## src/rtl/tetron_arbiter.sv

```systemverilog
// Movement arbiter and static playfield: verifies proposed piece cells, answers commit/decline/steal.
// Optional row clearing is built only when LINE_CLEAR_EN is defined.
module tetron_arbiter #(
  parameter int unsigned ROWS = 20,
  parameter int unsigned COLS = 10
) (
  input  logic        clk,
  input  logic        reset,
  input  logic        movement_request,
  input  logic        movement_intent,
  input  logic [4:0]  blk1_v,
  input  logic [4:0]  blk2_v,
  input  logic [4:0]  blk3_v,
  input  logic [4:0]  blk4_v,
  input  logic [4:0]  blk1_h,
  input  logic [4:0]  blk2_h,
  input  logic [4:0]  blk3_h,
  input  logic [4:0]  blk4_h,
  input  logic [2:0]  piece_color,
  output logic        movement_commit,
  output logic        movement_declined,
  output logic        movement_steal,
  input  logic [4:0]  rd_v,
  input  logic [4:0]  rd_h,
  output logic [2:0]  rd_color,
  output logic        game_over,
  output logic [15:0] lines_cleared
);

  localparam int unsigned HW = $clog2(ROWS);
  localparam int unsigned VW = $clog2(COLS);
  localparam logic [4:0] RowsL = 5'(ROWS);
  localparam logic [4:0] ColsL = 5'(COLS);

  localparam logic [2:0] StIdle      = 3'd0;
  localparam logic [2:0] StCheck     = 3'd1;
  localparam logic [2:0] StResolve   = 3'd2;
  localparam logic [2:0] StHoldDecl  = 3'd3;
  localparam logic [2:0] StLock      = 3'd4;
  localparam logic [2:0] StClear     = 3'd5;
  localparam logic [2:0] StHoldSteal = 3'd6;
  localparam logic [2:0] StOver      = 3'd7;

  logic [2:0] state_q, state_d;
  logic [1:0] idx_q, idx_d;
  logic       hit_q, hit_d;
  logic       intent_q, intent_d;
  logic       lock_valid_q, lock_valid_d;
  logic [4:0] lock_h_q [4];
  logic [4:0] lock_h_d [4];
  logic [4:0] lock_v_q [4];
  logic [4:0] lock_v_d [4];
  logic [2:0] lock_color_q, lock_color_d;
  logic       declined_q, declined_d;
  logic       steal_q, steal_d;
  logic       game_over_q, game_over_d;
  logic [2:0] rd_color_q;
  logic [2:0] field_q [ROWS][COLS];
  logic [2:0] field_d [ROWS][COLS];
  logic       commit;

  logic [4:0] blk_h [4];
  logic [4:0] blk_v [4];
  logic [4:0] cur_h, cur_v, lk_h, lk_v;
  logic       cur_hit, lk_in_range;

  assign blk_h[0] = blk1_h;
  assign blk_h[1] = blk2_h;
  assign blk_h[2] = blk3_h;
  assign blk_h[3] = blk4_h;
  assign blk_v[0] = blk1_v;
  assign blk_v[1] = blk2_v;
  assign blk_v[2] = blk3_v;
  assign blk_v[3] = blk4_v;

  // A column of 0-1 wraps to 31 and so lands on the wall test.
  assign cur_h   = blk_h[idx_q];
  assign cur_v   = blk_v[idx_q];
  assign cur_hit = (cur_h >= RowsL || cur_v >= ColsL) ? 1'b1
                 : (field_q[cur_h[HW-1:0]][cur_v[VW-1:0]] != 3'd0);

  assign lk_h        = lock_h_q[idx_q];
  assign lk_v        = lock_v_q[idx_q];
  assign lk_in_range = (lk_h < RowsL) && (lk_v < ColsL);

`ifdef LINE_CLEAR_EN
  logic [4:0]  row_q, row_d, k_q, k_d, km1;
  logic        shift_q, shift_d, row_full;
  logic [15:0] lines_q, lines_d;

  assign km1 = k_q - 5'd1;

  always_comb begin
    row_full = 1'b1;
    for (int c = 0; c < COLS; c++) begin
      if (field_q[row_q[HW-1:0]][c] == 3'd0) row_full = 1'b0;
    end
  end
`endif

  always_comb begin
    state_d      = state_q;
    idx_d        = idx_q;
    hit_d        = hit_q;
    intent_d     = intent_q;
    lock_valid_d = lock_valid_q;
    lock_h_d     = lock_h_q;
    lock_v_d     = lock_v_q;
    lock_color_d = lock_color_q;
    declined_d   = declined_q;
    steal_d      = steal_q;
    game_over_d  = game_over_q;
    field_d      = field_q;
    commit       = 1'b0;
`ifdef LINE_CLEAR_EN
    row_d        = row_q;
    k_d          = k_q;
    shift_d      = shift_q;
    lines_d      = lines_q;
`endif
    case (state_q)
      StIdle: begin
        if (movement_request) begin
          state_d  = StCheck;
          idx_d    = 2'd0;
          hit_d    = 1'b0;
          intent_d = movement_intent;
        end
      end
      StCheck: begin
        hit_d = hit_q | cur_hit;
        idx_d = idx_q + 2'd1;
        if (idx_q == 2'd3) state_d = StResolve;
      end
      StResolve: begin
        if (!hit_q) begin
          commit       = 1'b1;
          lock_h_d     = blk_h;
          lock_v_d     = blk_v;
          lock_color_d = piece_color;
          lock_valid_d = 1'b1;
          state_d      = StIdle;
        end else if (intent_q) begin
          declined_d = 1'b1;
          state_d    = StHoldDecl;
        end else if (lock_valid_q) begin
          steal_d = 1'b1;
          idx_d   = 2'd0;
          state_d = StLock;
        end else begin
          // Blocked right at spawn: the stack has reached the top.
          game_over_d = 1'b1;
          declined_d  = 1'b1;
          state_d     = StOver;
        end
      end
      StHoldDecl: begin
        if (!movement_request) begin
          declined_d = 1'b0;
          state_d    = StIdle;
        end
      end
      StLock: begin
        if (lk_in_range) field_d[lk_h[HW-1:0]][lk_v[VW-1:0]] = lock_color_q;
        idx_d = idx_q + 2'd1;
        if (idx_q == 2'd3) begin
`ifdef LINE_CLEAR_EN
          state_d = StClear;
          row_d   = RowsL - 5'd1;
          shift_d = 1'b0;
`else
          state_d = StHoldSteal;
`endif
        end
      end
`ifdef LINE_CLEAR_EN
      StClear: begin
        if (shift_q) begin
          if (k_q == 5'd0) begin
            for (int c = 0; c < COLS; c++) field_d[0][c] = 3'd0;
            lines_d = lines_q + 16'd1;
            shift_d = 1'b0;
          end else begin
            field_d[k_q[HW-1:0]] = field_q[km1[HW-1:0]];
            k_d = km1;
          end
        end else if (row_full) begin
          shift_d = 1'b1;
          k_d     = row_q;
        end else if (row_q == 5'd0) begin
          state_d = StHoldSteal;
        end else begin
          row_d = row_q - 5'd1;
        end
      end
`endif
      StHoldSteal: begin
        if (!movement_request) begin
          steal_d      = 1'b0;
          lock_valid_d = 1'b0;
          state_d      = StIdle;
        end
      end
      StOver: begin
        declined_d = movement_request;
      end
      default: state_d = StIdle;
    endcase
  end

  always_ff @(posedge clk) begin
    if (!reset) begin
      state_q      <= StIdle;
      idx_q        <= 2'd0;
      hit_q        <= 1'b0;
      intent_q     <= 1'b0;
      lock_valid_q <= 1'b0;
      lock_color_q <= 3'd0;
      declined_q   <= 1'b0;
      steal_q      <= 1'b0;
      game_over_q  <= 1'b0;
      rd_color_q   <= 3'd0;
      for (int i = 0; i < 4; i++) begin
        lock_h_q[i] <= 5'd0;
        lock_v_q[i] <= 5'd0;
      end
      for (int r = 0; r < ROWS; r++) begin
        for (int c = 0; c < COLS; c++) field_q[r][c] <= 3'd0;
      end
`ifdef LINE_CLEAR_EN
      row_q   <= 5'd0;
      k_q     <= 5'd0;
      shift_q <= 1'b0;
      lines_q <= 16'd0;
`endif
    end else begin
      state_q      <= state_d;
      idx_q        <= idx_d;
      hit_q        <= hit_d;
      intent_q     <= intent_d;
      lock_valid_q <= lock_valid_d;
      lock_h_q     <= lock_h_d;
      lock_v_q     <= lock_v_d;
      lock_color_q <= lock_color_d;
      declined_q   <= declined_d;
      steal_q      <= steal_d;
      game_over_q  <= game_over_d;
      field_q      <= field_d;
      rd_color_q   <= (rd_h < RowsL && rd_v < ColsL) ? field_q[rd_h[HW-1:0]][rd_v[VW-1:0]]
                                                    : 3'd0;
`ifdef LINE_CLEAR_EN
      row_q   <= row_d;
      k_q     <= k_d;
      shift_q <= shift_d;
      lines_q <= lines_d;
`endif
    end
  end

  assign movement_commit   = commit;
  assign movement_declined = declined_q;
  assign movement_steal    = steal_q;
  assign rd_color          = rd_color_q;
  assign game_over         = game_over_q;
`ifdef LINE_CLEAR_EN
  assign lines_cleared = lines_q;
`else
  assign lines_cleared = 16'd0;
`endif

endmodule

```

## config.mk

```make
export PLATFORM = asap7
export DESIGN_NAME = tetron_arbiter
export DESIGN_NICKNAME = d
export VERILOG_FILES = /design/src/rtl/tetron_arbiter.sv
export SDC_FILE = /design/constraint.sdc
export NUM_CORES = 2
export LEC_CHECK = 0
export BUFFER_PORTS_ARGS = -buffer_cell BUFx4_ASAP7_75t_R
export CAP_MARGIN = 20
export CORE_UTILIZATION = 35
export CORNER = BC
export CTS_CLUSTER_DIAMETER = 25
export DETAILED_ROUTE_END_ITERATION = 8
export PLACE_DENSITY = 0.6
export SYNTH_ARGS = -nofsm -noshare
export SYNTH_HDL_FRONTEND = slang
export SYNTH_SLANG_ARGS = --single-unit
```

## constraint.sdc

```tcl
# times in ps, capacitances in fF
create_clock -name clk -period 500 [get_ports clk]
set_input_delay 25 -clock clk [delete_from_list [all_inputs] [get_ports clk]]
set_output_delay 25 -clock clk [all_outputs]
set_load 2 [all_outputs]
```

Word level (Yosys, flattened, before mapping)
Index checks and enable logic that the tools add are counted.
{"block": "op_classes", "add_sub_neg": 1, "n_eq_ne": 18, "mux": 58, "mul": 0, "n_reduce_logical": 24, "magnitude_cmp": 15, "shift": 0, "bitwise_logic": 12, "n_div": 0}
{"op": "600-bit bitwise mux", "count": 1}
{"op": "30-bit binary-select mux with 5-bit select", "count": 2}
{"op": "30-bit demux with 5-bit select", "count": 1}
{"op": "30-bit 2-to-1 mux", "count": 5}
{"op": "5-bit binary-select mux with 2-bit select", "count": 4}
{"op": "5-bit 2-to-1 mux", "count": 8}
{"op": "3-bit 2-to-1 mux", "count": 11}
{"op": "3-bit binary-select mux with 4-bit select", "count": 2}
{"op": "5-bit greater-or-equal comparator, second input constant", "count": 4}
{"op": "2-bit inequality test, second input constant", "count": 10}
{"op": "6-bit greater-or-equal comparator, second input constant", "count": 3}
{"op": "5-bit inverter with 6-bit output", "count": 3}
{"op": "3-bit one-hot mux with 6 select lines", "count": 1}
{"op": "4-bit inverter with 5-bit output", "count": 3}
{"op": "5-bit AND reduction", "count": 3}
{"op": "3-bit demux with 4-bit select", "count": 1}
{"op": "1-bit 2-to-1 mux", "count": 12}
{"op": "5-bit by 4-bit < comparator with 1-bit output, second input constant", "count": 2}
{"op": "5-bit < comparator, second input constant", "count": 2}
{"op": "2-bit 2-to-1 mux", "count": 5}
{"op": "2-bit AND reduction", "count": 5}
{"op": "3-bit equality test, second input constant", "count": 3}
{"op": "3-bit nonzero test", "count": 3}
{"op": "4-bit AND reduction", "count": 2}
{"op": "21 further kinds", "count": 32}
{"block": "totals", "latch_bits": 0, "rom_bits": 0, "memories": 0, "reg_bits": 657, "word_cells": 346, "inputBits": 57, "ram_bits": 0, "out_inout_bits": 23}

Longest topological paths before layout
{"block": "logic_depth", "word_depth": 15, "mapped_depth": 16, "depth_no_buf": 11}

Least setup slack after synthesis
No wires, ideal clock.
{"block": "synth_path", "path_type": "register to register", "startpoint": "register idx_q[0]", "endpoint": "register hit_q", "path_stages_with_launch": 14, "synth_period_minus_slack_ps": 316.0, "arrival_ps": 300.8, "path_buffers": 5, "setup_slack_ps": 184.0, "setup_ps": 15.2, "t_required_ps": 484.8, "cell_sequence": "DFFHQNx1 BUFx6f BUFx6f BUFx3 BUFx3 OA211x2 AOI21x1 BUFx2 AO221x1 OA211x2 OA22x2 OA221x2 AOI22x1 OA211x2"}
{"block": "synth_between", "elab_chain_len": 15, "elab_cells_between_ends": 22, "cone_classes": "order compare: 2; mux: 14; bitwise: 4; reduce/logical: 2"}
{"item": "from (decl)", "line_no": "45", "text": "logic [1:0] idx_q, idx_d;"}
{"item": "from (signal assigned)", "line_no": "238", "text": "idx_q <= idx_d;"}
{"item": "2-bit inverter with 3-bit output (implied by the code) *", "line_no": "77, 78"}
{"item": "5-bit binary-select mux with 2-bit select", "line_no": "77", "text": "assign cur_h = blk_h[idx_q];"}
{"item": "5-bit 2-to-1 mux (implied by the code) (2 in series)", "line_no": "77"}
{"item": "5-bit inverter with 6-bit output (implied by the code)", "line_no": "80", "text": ": (field_q[cur_h[HW-1:0]][cur_v[VW-1:0]] != 3'd0);"}
{"item": "30-bit binary-select mux with 5-bit select", "line_no": "80"}
{"item": "30-bit 2-to-1 mux (implied by the code) (2 in series)", "line_no": "80"}
{"item": "3-bit binary-select mux with 4-bit select", "line_no": "80"}
{"item": "3-bit 2-to-1 mux (implied by the code) (2 in series)", "line_no": "80"}
{"item": "3-bit nonzero test", "line_no": "80"}
{"item": "1-bit 2-to-1 mux *", "line_no": "79", "text": "assign cur_hit = (cur_h >= RowsL || cur_v >= ColsL) ? 1'b1"}
{"item": "1-bit OR *", "line_no": "131", "text": "hit_d = hit_q | cur_hit;"}
{"item": "1-bit one-hot mux with 2 select lines *", "line_no": "121", "text": "case (state_q)"}
{"item": "to (signal assigned)", "line_no": "239", "text": "hit_q <= hit_d;"}
{"item": "to (decl)", "line_no": "46", "text": "logic hit_q, hit_d;"}
Mark *: on every way between the ends. The rest lies on a longest branch, timed or not. The select of a mux whose other input is x is not followed.
A chain may end at the register's enable or synchronous reset.

Final worst setup path
Ends and elaborated chain as after synthesis.

==> results.ini <==
[run_status]
status=complete, no violations

[timing]
finalCritPeriodShare=0.840
finalHoldViolCount=0
finClkSkew_ps=9.85
worst_slack_ps=79.9
fin_crit_ps=420
worst_slew_pin_slew_ps=227
tns_ps=0
setup_viol=0
clock.fmax_mhz=2380
slew_viol_final=0
grt_setup_unrepaired=no
relSlewSlack=0.291

[synth]
synth_xor_area_frac=0.000281
ys_ff_latch=657
synth_comb_area_leader=compound AO/OA/AOI/OAI gates
synth_flop_cell=DFFHQNx1
ys_seq_area_frac=0.335
syn_area_sq_um=571
syn_inst=4796
synthTopCellsByCount=OA211x2 (1,009), DFFHQNx1 (657), NAND2x1 (648)
synth_simple_gate_area_frac=0.281
synth-adder-area-share=0
synthDistinctLibCells=42
async_flop_share=0
synth_compound_area_frac=0.285
netlist.area_leader.share=0.335
yosysMostFrequentCell=OA211x2
yosys_warnings=1
synthTopCellsByArea=DFFHQNx1 (34%), OA211x2 (21%), NAND2x1 (9.9%), OR3x1 (8.3%), BUFx2 (5.6%)
synth_area_leader_cell=DFFHQNx1
avgSynthCellArea_sq_um=0.119

[clock_tree]
cts-root-buf=BUFx8
cts_buffers=39
cts_tree=done
path_clk_slew_ps=14
insertion_delay_ps=80
cts.sink_count=657
clockBufferDepth=3
htree_num_levels=2
cts_setup_buffers=0

[placement]
place_ws_ps=89.1
gp_congestion=0.590
placed_area_sq_um=562
dp_hpwl_microns=10400
port_buffers=63

[job]
maxCapViolations=0

[floorplanning]
die_area_sq_mm=0.00180
core_area_sq_mm=0.00162
chipHeight_microns=42.4
initial_core_util=0.352
die_w_microns=42.4
placementRows=149
ios=80

[route]
first_pass_iters=6
drc_errors=0
ant_nets=0
drt_iter0_markers=1588
vias_per_cell=9.21
wl_per_cell_microns=3.35
wirelength_microns=17000
via_count=46600

[power_and_ir_drop]
power-per-cell-area_mw_per_mm2=12200
p_leak_uw=0.406
ir_drop_v=0.00640

[worst_setup_path]
slowest_stage=DFFHQNx2
crit_buf_inv=2
cp_data_required_time_ps=571
cp.arrival_ps=491
critical_path_class=reg2reg
cp-end-kind=register
path_cells=BUFx3 > AND2x2 > AO211x2 > NAND2x2 > BUFx3 > OA211x2 > AOI21x1 > AO222x2 > OA211x2 > OA22x2 > OA221x2 > AOI22x1 > OA211x2
crit_path_frequent_cell=OA211x2
worstPathMaxFanout=26
cp-start-kind=register
cpPeakStageDelay_ps=52
path_delay_family=compound AO/OA/AOI/OAI gates

[finish]
nets=4712
design_area_sq_um=589
syn2layout_area_growth_pct=3.14
seqCellArea_sq_um=192
fill_cells=7559
drive_above_1_share=0.357
antenna-diode-count=0
multi_input_area_sq_um=323

[grt]
groute.usage.overall=0.108
grt_max_degree=203
grt_pass1_wl_microns=24100
gr-total-overflow=0
grt_pass1_vias=38900

[worst_hold_path]
hold_path.class=in2reg

[path summary, 6_finish.rpt]
check / start / cells after the start / slack [ps] / endpoint
setup / recovery: idx_q[0]$_SDFFE_PN0P_ / 13 / 80 / hit_q$_SDFFE_PN0P_
hold / removal: rd_v[2] / 4 / 10 / rd_color[1]$_SDFF_PN0_
setup reg to reg: idx_q[0]$_SDFFE_PN0P_ / 13 / 80 / hit_q$_SDFFE_PN0P_
hold reg to reg: movement_steal$_SDFFE_PN0P_ / 1 / 36 / movement_steal$_SDFFE_PN0P_
[worst reg2reg max path: stages, from the launching register on]
cell and delay (ps):
DFFHQNx2 52, BUFx3 30, AND2x2 28, AO211x2 34, NAND2x2 54, BUFx3 49, OA211x2 25, AOI21x1 7
AO222x2 34, OA211x2 24, OA22x2 20, OA221x2 27, AOI22x1 10, OA211x2 20
[cells in the final DEF, fill, tap and decap left out, drive strengths merged, types with 2 or more instances in the layout]
| cell type | count |
|---|---|
| AO21 | 205 |
| OR5 | 5 |
| OA221 | 2 |
| BUF | 349 |
| NAND3 | 2 |
| OAI21 | 37 |
| AND5 | 14 |
| AOI211 | 14 |
| OR3 | 552 |
| OA211 | 1009 |
| AO33 | 2 |
| AND3 | 179 |
| AO211 | 6 |
| AO221 | 49 |
| OA21 | 72 |
| AO222 | 2 |
| NAND2 | 649 |
| TIELO | 16 |
| NOR2 | 115 |
| DFFHQN | 657 |
| AND2 | 101 |
| INV | 432 |
| AOI21 | 11 |
| AO31 | 2 |
| OR2 | 91 |
| AO32 | 8 |
| OR4 | 23 |
| AND4 | 74 |
[power by group]
group	switching, uW	internal, uW	leakage (uW)	total [uW]
logic	1970	1370	0.281	3340
clock network	787	886	0.0164	1670
registers	62.5	2110	0.108	2170
total	2820	4370	0.406	7190
[routing by layer]
metal	wire length (microns)	GRT usage	vias up
M1	-	-	16800
M2	6540	0.265	26000
M3	8070	0.216	3600
M4	2060	0.0277	232
M5	288	0.0147	8
M6	3	0	0
M7	0	0	-
[logic make-up (layout without fill, tap and decap cells)]
kind of cell,count (synthesis),count (layout)
AOI/OAI and AO/OA,1424,1424
xor gates and xnor gates,1,1
buffers and inverters,908,782
DFF,657,657
other,1,16
and+or+nand+nor,1805,1805
[timing repair]
action | in CTS | in global routing
gates resized for setup | 0 | 0
endpoints found under the hold margin | 53 | 7
setup endpoints to repair | 0 | 0
hold buffers | 132 | 1
[layout make-up]
class / instances / share of cell area
clock buffer: 57 / 0.0261
clock inverter: 14 / 0.00285
inverter: 419 / 0.0314
multi-input combinational: 3230 / 0.549
sequential: 657 / 0.325
tap: 373 / 0.0185
tie: 16 / 0.00119
timing repair buffer: 292 / 0.0462
[state kept, by name, summed over array words and instances (netlist names)]
signal / flops
rd_color: 3
lock_v_q: 20
lock_h_q: 20
field_q: 600
hit_q: 1
game_over: 1
idx_q: 2
lock_color_q: 3
state_q: 3
lock_valid_q: 1
intent_q: 1
movement_declined: 1
movement_steal: 1
[through the flow]
stage	total power [uW]	util	instances	hold slack, ps
after global routing	7330	0.363	5058	1.33
final	7190	0.363	5058	9.99
after CTS	7130	0.363	5055	0.467
after floorplan	5010	-	4811	32.8
after detailed placement	5460	0.346	4852	36.7
after global placement	5470	0.346	4852	36.5
Note: power is estimated with default switching activity, not from simulation.
